**src/rtl/plic_device.sv**
```systemverilog
// PLIC for hart 0: level gateways, per-context priority arbitration, claim/complete over MMIO.
// Reads answer exactly 1 cycle later, and eip outputs are registered; there is no backpressure because one request per cycle is always accepted.
package plic_pkg;
   typedef struct packed {
      logic        valid;
      logic [7:0]  id;
      logic [31:0] paddr;
      logic        is_write;
      logic [31:0] data;
   } device_req_t;

   typedef struct packed {
      logic        valid;
      logic [7:0]  id;
      logic [31:0] data;
   } device_res_t;
endpackage

module plic_device
   import plic_pkg::*;
#(
   parameter int          NUM_SOURCES = 32,
   parameter int          PRIO_WIDTH  = 3,
   parameter logic [31:0] PLIC_BASE   = 32'h0C00_0000
) (
   input  logic                   clock,
   input  logic                   reset,
   input  device_req_t            req_in,
   output device_res_t            res_out,
   input  logic [NUM_SOURCES-1:0] src_irq,
   output logic                   meip,
   output logic                   seip
);
   localparam int N   = NUM_SOURCES;
   localparam int W   = PRIO_WIDTH;
   localparam int IDW = $clog2(N);

   logic [W-1:0]   prio [N];
   logic [N-1:0]   pending, in_flight, en0, en1;
   logic [N-1:0]   pend_n, infl_n;
   logic [W-1:0]   thr0, thr1, bp0, bp1;
   logic [IDW-1:0] best0, best1, prio_idx, cmp_idx;
   logic [31:0]    off, wdat, rdata;
   logic           is_prio, is_pend, is_en0, is_en1, is_thr0, is_thr1, is_clm0, is_clm1;
   logic           addr_ok, rd, wr, claim0, claim1, cmp_ok;

   assign off      = req_in.paddr - PLIC_BASE;
   assign wdat     = req_in.data;
   assign prio_idx = off[IDW+1:2];
   assign cmp_idx  = wdat[IDW-1:0];

   assign is_prio = (off[1:0] == 2'b00) && (off[31:2] != 30'd0) && (off[31:2] < 30'(N));
   assign is_pend = (off == 32'h0000_1000);
   assign is_en0  = (off == 32'h0000_2000);
   assign is_en1  = (off == 32'h0000_2080);
   assign is_thr0 = (off == 32'h0020_0000);
   assign is_clm0 = (off == 32'h0020_0004);
   assign is_thr1 = (off == 32'h0020_1000);
   assign is_clm1 = (off == 32'h0020_1004);
   assign addr_ok = is_prio | is_pend | is_en0 | is_en1 | is_thr0 | is_thr1 | is_clm0 | is_clm1;

   assign rd = req_in.valid & ~req_in.is_write;
   assign wr = req_in.valid &  req_in.is_write;

   // Strict '>' against the running best keeps the lowest ID on priority ties.
   always_comb begin
      best0 = '0;
      best1 = '0;
      bp0   = thr0;
      bp1   = thr1;
      for (int i = 1; i < N; i++) begin
         if (pending[i] && en0[i] && (prio[i] > bp0)) begin
            best0 = IDW'(i);
            bp0   = prio[i];
         end
         if (pending[i] && en1[i] && (prio[i] > bp1)) begin
            best1 = IDW'(i);
            bp1   = prio[i];
         end
      end
   end

   assign claim0 = rd && is_clm0 && (best0 != '0);
   assign claim1 = rd && is_clm1 && (best1 != '0);
   assign cmp_ok = wr && (is_clm0 || is_clm1) && (wdat != 32'd0) && (wdat < 32'(N));

   always_comb begin
      rdata = '0;
      if (is_prio)      rdata = 32'(prio[prio_idx]);
      else if (is_pend) rdata = 32'(pending);
      else if (is_en0)  rdata = 32'(en0);
      else if (is_en1)  rdata = 32'(en1);
      else if (is_thr0) rdata = 32'(thr0);
      else if (is_thr1) rdata = 32'(thr1);
      else if (is_clm0) rdata = 32'(best0);
      else if (is_clm1) rdata = 32'(best1);
   end

   // Gateway uses the pre-edge in_flight, so a completion re-arms pending one edge later;
   // a same-edge claim overrides the gateway set.
   always_comb begin
      pend_n    = pending | (src_irq & ~in_flight);
      pend_n[0] = 1'b0;
      infl_n    = in_flight;
      if (claim0) begin
         pend_n[best0] = 1'b0;
         infl_n[best0] = 1'b1;
      end
      if (claim1) begin
         pend_n[best1] = 1'b0;
         infl_n[best1] = 1'b1;
      end
      if (cmp_ok && in_flight[cmp_idx]) infl_n[cmp_idx] = 1'b0;
   end

   always_ff @(posedge clock or posedge reset) begin
      if (reset) begin
         for (int i = 0; i < N; i++) prio[i] <= '0;
         pending   <= '0;
         in_flight <= '0;
         en0       <= '0;
         en1       <= '0;
         thr0      <= '0;
         thr1      <= '0;
         res_out   <= '0;
         meip      <= 1'b0;
         seip      <= 1'b0;
      end else begin
         pending   <= pend_n;
         in_flight <= infl_n;
         meip      <= (best0 != '0);
         seip      <= (best1 != '0);
         if (rd) res_out <= '{valid: 1'b1, id: req_in.id, data: rdata};
         else    res_out <= '0;
         if (wr) begin
            if (is_prio) prio[prio_idx] <= wdat[W-1:0];
            if (is_en0)  en0  <= {wdat[N-1:1], 1'b0};
            if (is_en1)  en1  <= {wdat[N-1:1], 1'b0};
            if (is_thr0) thr0 <= wdat[W-1:0];
            if (is_thr1) thr1 <= wdat[W-1:0];
         end
      end
   end

`ifndef SYNTHESIS
   always @(posedge clock) begin
      if (!reset && req_in.valid && !addr_ok) $display("[ERROR] [plic_device.sv] invalid req");
   end
`endif
endmodule

```
**config.mk**
```make
export PLATFORM = asap7
export DESIGN_NAME = plic_device
export DESIGN_NICKNAME = d
export VERILOG_FILES = /design/src/rtl/plic_device.sv
export SDC_FILE = /design/constraint.sdc
export NUM_CORES = 1
export LEC_CHECK = 0
export BUFFER_PORTS_ARGS = -buffer_cell BUFx2_ASAP7_75t_R
export CORE_MARGIN = 1.5
export CORE_UTILIZATION = 39
export CORNER = TC
export CTS_CLUSTER_SIZE = 14
export DETAILED_ROUTE_END_ITERATION = 6
export PLACE_DENSITY = 0.63
export SETUP_SLACK_MARGIN = 10.0
export SLEW_MARGIN = 0
export SYNTH_ARGS = -nofsm -noshare
export SYNTH_HDL_FRONTEND = slang
export SYNTH_SLANG_ARGS = --single-unit
```
**constraint.sdc**
```tcl
# times in ps, capacitances in fF
create_clock -name clock -period 2880 [get_ports clock]
set_input_delay 576 -clock clock [delete_from_list [all_inputs] [get_ports clock]]
set_output_delay 576 -clock clock [all_outputs]
set_load 2 [all_outputs]
```
==> results.json, run 1 <==
{
  "irDropWorstVdd_mv": 0.416,
  "maxSlewHeadroom": 0.196,
  "critical_path.max_stage_delay_ps": 86,
  "leakage_nw": 374,
  "cts_buffers": 22,
  "period_share": 0.963,
  "maxSlewViolCount": 0,
  "drt_iter0_markers": 765,
  "synth_cell_types": 49,
  "switching_power_uw": 54.2,
  "post-synth-top-area-cell": "DFFASRHQNx1",
  "maxCapViolations": 0,
  "diodes": 0,
  "fillers": 4912,
  "ys_ff_latch": 266,
  "ys_top_cells_by_area": "DFFASRHQNx1 (29%), NAND2x1 (8.7%), OA21x2 (8.1%), AO21x1 (5.0%), OA211x2 (4.6%)",
  "die-area_um2": 1090,
  "p_per_area_nw_per_um2": 516,
  "viasPerCell": 8.53,
  "synth_top_cell_area_share": 0.287,
  "crit_type": "register to register",
  "yosysWarnings": 1,
  "cp.required_ps": 2950,
  "wl_per_cell_um": 2.94,
  "overflow": 0,
  "wl_m2_um": 3840,
  "dieWidth_um": 33.0,
  "p_comb_frac": 0.096,
  "cts-root-buf": "BUFx8",
  "path_clk_slew_ps": 13,
  "power_frac_clock": 0.471,
  "grt_pass1_wl_um": 14700,
  "wl_m4_um": 1200,
  "finalClockSkew_ps": 11.6,
  "drcViolationCount": 0,
  "mostFrequentLayoutCell": "NAND2x1",
  "wirelength_um": 10200,
  "synth.avg_cell_area_um2": 0.122,
  "grt_max_degree": 101,
  "start_util": 0.395,
  "status": "completed",
  "place.port_buffers": 149,
  "fin_crit_ps": 2774,
  "postPlaceCellArea_um2": 372,
  "switching_share": 0.277,
  "cp-end-kind": "register",
  "final_area_um2": 379,
  "rsz0062_at_grt": "false",
  "grt_pass1_vias": 24600,
  "path_max_fanout": 14,
  "startpoint_type": "register",
  "tightest_slew_ps": 257,
  "via_count": 29500,
  "path_common_cell": "AO21x1",
  "seq_area_frac_synth": 0.287,
  "std_cell_rows": 110,
  "hp-class": "register to register",
  "max_freq_ghz": 0.361,
  "core_area_um2": 890,
  "grtUsageTotal": 0.108,
  "cts_resized": 0,
  "cts_buffer_depth": 3,
  "globalplace.congestion": 0.626,
  "critPathSlowestCell": "DFFASRHQNx1",
  "power_frac_seq": 0.434,
  "cts_tree": "done",
  "syn_to_final_growth_pct": 7.86,
  "fin_setup_tns_ps": 0,
  "postCtsHoldBufs": 0,
  "wl_m3_um": 4850,
  "cts_max_level": 1,
  "drive_gt1_frac": 0.304,
  "finalSetupViolCount": 0,
  "p_int_uw": 141,
  "dpl.hpwl_um": 7760,
  "dr.pass1.iters": 6,
  "boundaryPins": 151,
  "ys.flop_type": "DFFASRHQNx1",
  "syn-instance-count": 2882,
  "ant_nets": 0,
  "postCtsSetupBuffers": 0,
  "final_nets": 3291,
  "crit_arrival_ps": 2844,
  "async_flop_share": 1.00,
  "cts.sinks": 266,
  "clock_latency_ps": 97,
  "mostFrequentLayoutCells": "NAND2x1 (349), INVx1 (308), OA21x2 (279)",
  "syn_area_um2": 351,
  "hold_viol": 0,
  "top_layer": "M7",
  "die-height_um": 33.0
}
==> worst paths after layout <==
check | from | endpoint | slack, ps | depth (start not counted)
worst max-delay path | prio[92]$_DFFE_PP0P_ | in_flight[15]$_DFF_PP0_ | 106 | 73
min in group asynchronous | reset | res_out[28]$_DFF_PP0_ | 497 | 2
worst max register to register | prio[92]$_DFFE_PP0P_ | in_flight[15]$_DFF_PP0_ | 106 | 73
worst min-delay path | in_flight[30]$_DFF_PP0_ | in_flight[30]$_DFF_PP0_ | 65 | 1
max in group asynchronous | reset | prio[61]$_DFFE_PP0P_ | 2146 | 4
worst min register to register | in_flight[30]$_DFF_PP0_ | in_flight[30]$_DFF_PP0_ | 65 | 1
==> cell usage after synthesis (17+ instances only) <==
| cell type | number |
|---|---|
| NAND2x1 | 349 |
| INVx1 | 309 |
| OA21x2 | 279 |
| DFFASRHQNx1 | 266 |
| AO21x1 | 202 |
| NOR2x1 | 161 |
| BUFx2 | 139 |
| OA211x2 | 138 |
| OR3x1 | 129 |
| AND2x2 | 128 |
| OR2x2 | 111 |
| AOI21x1 | 101 |
| AND3x1 | 90 |
| OAI21x1 | 84 |
| AO221x1 | 40 |
| OR4x1 | 40 |
| AND4x1 | 31 |
| AO32x1 | 31 |
| OA222x2 | 31 |
| AOI211x1 | 27 |
| AO22x1 | 20 |
| AO211x2 | 17 |
| OA31x2 | 17 |
==> state kept, by name, indices dropped and copies added, names as in the netlist <==
signal and count:
prio 93, res_out 41, en0 31, en1 31, in_flight 31, pending 31, thr0 3, thr1 3
meip 1, seip 1
==> kinds of logic (layout without fill, tap and decap cells) <==
group           after synthesis  in the layout  share of synthesized area
simple gates               1087           1087                      0.281
compound gates             1055           1055                      0.357
buf+inv                     462            497                     0.0711
flops                       266            266                      0.287
fa+ha+maj                    11             11                    0.00411
other cells                   1            266                   0.000125
==> per-stage QoR <==
step                      worst slack (ps)  hold slack, ps   util  power (mW)  instances
final                                  106            64.6  0.426       0.195       3458
after global routing                  28.0            65.7  0.426       0.201       3458
after CTS                              134            63.6  0.426       0.196       3458
after detailed placement               144            63.7  0.418       0.105       3435
after global placement                 160            63.7  0.418       0.105       3435
after floorplan                        331            60.3      -       0.100       3147
==> power groups by stage <==
stage               clock (mW)  sequential [mW]  combinational [mW]
detailed placement           0           0.0866              0.0185
floorplan                    0           0.0881              0.0122
global route            0.0968           0.0846              0.0196
CTS                     0.0930           0.0847              0.0185
global placement             0           0.0866              0.0184
finish                  0.0920           0.0848              0.0187
==> critical path, delay by kind of cell, from the launching register on <==
kind	cells	cell delay, ps
AOI/OAI and AO/OA	58	2126
and+or+nand+nor	15	511
DFF	1	86
==> area by class of cell <==
cell class                      count  area [um2]  share of cell area
Multi-Input combinational cell   2153         225               0.595
Sequential cell                   266         101               0.266
Inverter                          311        13.7              0.0361
Timing Repair Buffer              163        12.3              0.0325
Tie cell                          266        11.6              0.0307
Tap cell                          276        8.05              0.0212
Clock buffer                       23        6.94              0.0183
==> routing by layer <==
layer / track usage / up-vias
M1: - / 10600
M6: 0 / 2
M5: 0.0166 / 8
M7: 0 / -
M2: 0.263 / 16700
M4: 0.0283 / 212
M3: 0.216 / 2028
No activity file was read; power rests on OpenSTA's default activity.
==> inputs of run 2 (changes only) <==
--- a/config.mk
+++ b/config.mk
@@ -6,12 +6,14 @@
 export NUM_CORES = 1
 export LEC_CHECK = 0
 export BUFFER_PORTS_ARGS = -buffer_cell BUFx2_ASAP7_75t_R
+export CELL_PAD_IN_SITES_DETAIL_PLACEMENT = 0
+export CELL_PAD_IN_SITES_GLOBAL_PLACEMENT = 1
 export CORE_MARGIN = 1.5
 export CORE_UTILIZATION = 39
 export CORNER = TC
 export CTS_CLUSTER_SIZE = 14
 export DETAILED_ROUTE_END_ITERATION = 6
-export PLACE_DENSITY = 0.63
+export PLACE_DENSITY = 0.74
 export SETUP_SLACK_MARGIN = 10.0
 export SLEW_MARGIN = 0
 export SYNTH_ARGS = -nofsm -noshare
==> results.json, run 2 (synthesis gave the netlist of run 1 again) <==
{
  "cp.required_ps": 2949,
  "die-height_um": 33.0,
  "core_area_um2": 890,
  "regArea_um2": 101,
  "mostFrequentLayoutCell": "NAND2x1",
  "finalSetupViolCount": 0,
  "irDropWorstVdd_mv": 0.378,
  "place.port_buffers": 149,
  "r2r_setup_slack_ps": 103,
  "fin_util": 0.426,
  "p_per_area_nw_per_um2": 517,
  "period_share": 0.964,
  "dpl.hpwl_um": 7900,
  "final_area_um2": 379,
  "syn_to_final_growth_pct": 7.86,
  "boundaryPins": 151,
  "grt_pass1_vias": 24500,
  "cts_resized": 0,
  "largest_register_ffs": 93,
  "cts_buffers": 22,
  "cts-root-buf": "BUFx8",
  "leakage_nw": 374,
  "endpoint": "pending[7]$_DFF_PP0_",
  "rr_startpoint": "thr1[2]$_DFFE_PP0P_",
  "grtUsageTotal": 0.110,
  "mostFrequentLayoutCells": "NAND2x1 (349), INVx1 (308), OA21x2 (279)",
  "cts_max_level": 1,
  "viasPerCell": 8.47,
  "cts_tree": "done",
  "tightest_slew_ps": 263,
  "postPlaceCellArea_um2": 372,
  "path_common_cell": "AO21x1",
  "fin_setup_tns_ps": 0,
  "cts_buffer_depth": 3,
  "maxSlewHeadroom": 0.178,
  "critical_path.max_stage_delay_ps": 95,
  "wirelength_um": 10400,
  "fin_crit_ps": 2777,
  "path_clk_slew_ps": 15,
  "drt_iter0_markers": 758,
  "worst_hold_path.num_cells": 1,
  "max_freq_ghz": 0.360,
  "status": "completed",
  "r2r_cells": 72,
  "critPathLaunch": "thr1[2]$_DFFE_PP0P_",
  "fin_hold_ws_ps": 64.3,
  "globalplace.congestion": 0.619,
  "crit_arrival_ps": 2846,
  "start_util": 0.395,
  "dieWidth_um": 33.0,
  "cts.sinks": 266,
  "diodes": 0,
  "overflow": 0,
  "wl_per_cell_um": 2.99,
  "maxCapViolations": 0,
  "drcViolationCount": 0,
  "critPathSlowestCell": "DFFASRHQNx1",
  "postCtsHoldBufs": 0,
  "largest-register": "prio",
  "dr.pass1.iters": 4,
  "via_count": 29300,
  "drive_gt1_frac": 0.304,
  "fillers": 4858,
  "rsz0062_at_grt": "false",
  "finalClockSkew_ps": 12.0,
  "hp-class": "register to register",
  "startpoint_type": "register",
  "postCtsSetupBuffers": 0,
  "multi_input_area_um2": 225,
  "clock_latency_ps": 98,
  "crit_type": "register to register",
  "hold_viol": 0,
  "ant_nets": 0,
  "die-area_um2": 1090,
  "maxSlewViolCount": 0,
  "std_cell_rows": 110,
  "final_nets": 3293,
  "path_max_fanout": 14,
  "p_total_uw": 196,
  "grt_pass1_wl_um": 14900,
  "reg_top3": "prio x93, res_out x41",
  "grt_max_degree": 77,
  "regToRegEndpoint": "pending[7]$_DFF_PP0_",
  "cp-end-kind": "register"
}
run 2: routing by layer:
metal | track usage | wire length [um]
M2 | 0.270 | 3990
M3 | 0.218 | 4910
M4 | 0.0291 | 1150
M5 | 0.0177 | 287
M6 | 0 | 20
M7 | 0 | 0
run 2: final cells by class:
class                           count  area share
Clock buffer                       23      0.0183
Inverter                          311      0.0361
Multi-Input combinational cell   2153       0.595
Sequential cell                   266       0.266
Tap cell                          276      0.0212
Tie cell                          266      0.0307
Timing Repair Buffer              165      0.0325
run 2: metrics by stage:
stage | worst slack [ps] | instances
floorplan | 331 | 3147
global placement | 143 | 3437
detailed placement | 134 | 3437
CTS | 123 | 3460
global route | 16.6 | 3460
finish | 103 | 3460
run 2: worst min-delay path by stage:
stage	end	startpoint	slack (ps)
2_1_floorplan	in_flight[30]$_DFF_PP0_	in_flight[30]$_DFF_PP0_	60
3_3_place_gp	in_flight[29]$_DFF_PP0_	in_flight[29]$_DFF_PP0_	64
3_5_place_dp	in_flight[30]$_DFF_PP0_	in_flight[30]$_DFF_PP0_	65
4_1_cts	in_flight[30]$_DFF_PP0_	in_flight[30]$_DFF_PP0_	65
5_1_grt	in_flight[30]$_DFF_PP0_	in_flight[30]$_DFF_PP0_	68
6_report	in_flight[30]$_DFF_PP0_	in_flight[30]$_DFF_PP0_	64
run 2: power breakdown:
part           internal (mW)  switching, mW  leakage [nW]  total (mW)
sequential            0.0847      0.0000398          50.4      0.0848
clock                 0.0509         0.0417          10.9      0.0925
combinational        0.00532         0.0131           313      0.0187
run 2: critical path, delay by kind of cell (launching register included):
kind,cells,cell delay [ps]
and+or+nand+nor,16,571
adders and majority gates,2,60
DFF,1,95
AOI/OAI and AO/OA,52,1936
buffers and inverters,2,59
==> inputs of run 3 (changes only) <==
==> constraint.sdc (replaced) <==
# times in ps, capacitances in fF
create_clock -name clock -period 3410 [get_ports clock]
set_input_delay 682 -clock clock [delete_from_list [all_inputs] [get_ports clock]]
set_output_delay 682 -clock clock [all_outputs]
set_load 2 [all_outputs]
==> results.json, run 3 (synthesis gave the netlist of run 1 again) <==
{
  "drive_gt1_frac": 0.305,
  "p_per_area_nw_per_um2": 436,
  "final_nets": 3294,
  "tightest_slew_ps": 243,
  "reg_top3": "prio x93, res_out x41",
  "cpLargestDelayFamily": "compound AO/OA/AOI/OAI gates",
  "wl_per_cell_um": 2.99,
  "core_area_um2": 890,
  "mostFrequentLayoutCell": "NAND2x1",
  "wl_m2_um": 3960,
  "rsz0062_at_grt": "false",
  "place.port_buffers": 149,
  "irDropWorstVdd_mv": 0.363,
  "regToRegEndpoint": "pending[7]$_DFF_PP0_",
  "status": "completed",
  "drt_iter0_markers": 756,
  "std_cell_rows": 110,
  "postCtsHoldBufs": 0,
  "setup_ws_ps": 636,
  "wirelength_um": 10400,
  "grt_max_degree": 77,
  "crit_arrival_ps": 2843,
  "postPlaceCellArea_um2": 372,
  "cts_max_level": 1,
  "cts.sinks": 266,
  "drcViolationCount": 0,
  "ant_nets": 0,
  "path_common_cell": "AO21x1",
  "leakage_nw": 374,
  "maxSlewHeadroom": 0.240,
  "final_area_um2": 379,
  "postCtsSetupBuffers": 0,
  "wl_m3_um": 4940,
  "boundaryPins": 151,
  "critical_path.max_stage_delay_ps": 96,
  "crit_type": "register to register",
  "cp.required_ps": 3479,
  "via_count": 29300,
  "worst_hold_path.num_cells": 1,
  "startpoint_type": "register",
  "r2r_cells": 72,
  "grtUsageTotal": 0.110,
  "viasPerCell": 8.46,
  "cp-end-kind": "register",
  "maxSlewViolCount": 0,
  "rr_startpoint": "thr1[2]$_DFFE_PP0P_",
  "fin_crit_ps": 2774,
  "diodes": 0,
  "finalSetupViolCount": 0,
  "overflow": 0,
  "critPathSlowestCell": "DFFASRHQNx1",
  "max_freq_ghz": 0.360,
  "dp_slack_ps": 665,
  "path_max_fanout": 14,
  "hold_viol": 0,
  "start_util": 0.395,
  "fin_setup_tns_ps": 0,
  "p_total_uw": 165,
  "cts_buffer_depth": 3,
  "largest_register_ffs": 93,
  "dp_cells": 3438,
  "multi_input_area_um2": 225,
  "hp-class": "register to register",
  "largest-register": "prio",
  "die-height_um": 33.0,
  "fin_hold_ws_ps": 63.6,
  "fillers": 4876,
  "hold_start": "in_flight[29]$_DFF_PP0_",
  "grt_pass1_wl_um": 15000,
  "grt_pass1_vias": 24700,
  "wl_m4_um": 1200,
  "clock_latency_ps": 96,
  "cts_resized": 0,
  "r2r_setup_slack_ps": 636,
  "mostFrequentLayoutCells": "NAND2x1 (349), INVx1 (308), OA21x2 (279)",
  "dr.pass1.iters": 5,
  "dieWidth_um": 33.0,
  "syn_to_final_growth_pct": 7.89,
  "regArea_um2": 101,
  "globalplace.congestion": 0.615,
  "cts_tree": "done",
  "cp_num_buf_inv": 2,
  "worst-path-stages": 72,
  "cts_buffers": 22,
  "finalClockSkew_ps": 10.4,
  "dpl.hpwl_um": 7900,
  "cts-root-buf": "BUFx8",
  "die-area_um2": 1090,
  "fin_cells": 3461,
  "maxCapViolations": 0,
  "hold_end": "in_flight[29]$_DFF_PP0_",
  "path_clk_slew_ps": 13,
  "period_share": 0.814,
  "fin_util": 0.426
}
==> run 3: changes by cell type in the layout (fill, tap and decap cells not counted) <==
cell and change:
BUFx3 +1
==> run 3: cell type report <==
cell class              instances  share of cell area
multi-input cells            2153               0.595
flip-flops and latches        266               0.266
inverters                     311              0.0361
repair buffers                166              0.0327
tie cells                     266              0.0307
well taps                     276              0.0212
clock buffers                  23              0.0183
==> run 3: how the worst max path moves through the flow <==
stage,start,to
final,thr1[2]$_DFFE_PP0P_,pending[7]$_DFF_PP0_
after detailed placement,thr1[2]$_DFFE_PP0P_,pending[7]$_DFF_PP0_
after global placement,thr1[2]$_DFFE_PP0P_,pending[7]$_DFF_PP0_
after global routing,thr1[2]$_DFFE_PP0P_,pending[7]$_DFF_PP0_
after floorplan,prio[92]$_DFFE_PP0P_,pending[26]$_DFF_PP0_
after CTS,thr1[2]$_DFFE_PP0P_,pending[7]$_DFF_PP0_
==> run 3: power breakdown <==
part / switching [mW] / internal [mW]
logic: 0.0111 / 0.00451
clock network: 0.0347 / 0.0429
registers: 0.0000332 / 0.0715
==> run 3: worst reg2reg max path, delay by kind of cell (launching register included) <==
family	cells	stage delay, ps
buffers and inverters	2	61
adders and majority gates	2	61
AOI/OAI and AO/OA	52	1952
DFF	1	96
and+or+nand+nor	16	578
==> run 3: routing by layer <==
| layer | global-route usage | part of all wire |
|---|---|---|
| M2 | 0.271 | 0.38 |
| M3 | 0.219 | 0.48 |
| M4 | 0.0310 | 0.12 |
| M5 | 0.0163 | 0.025 |
| M6 | 0 | 0.00048 |
| M7 | 0 | 0 |
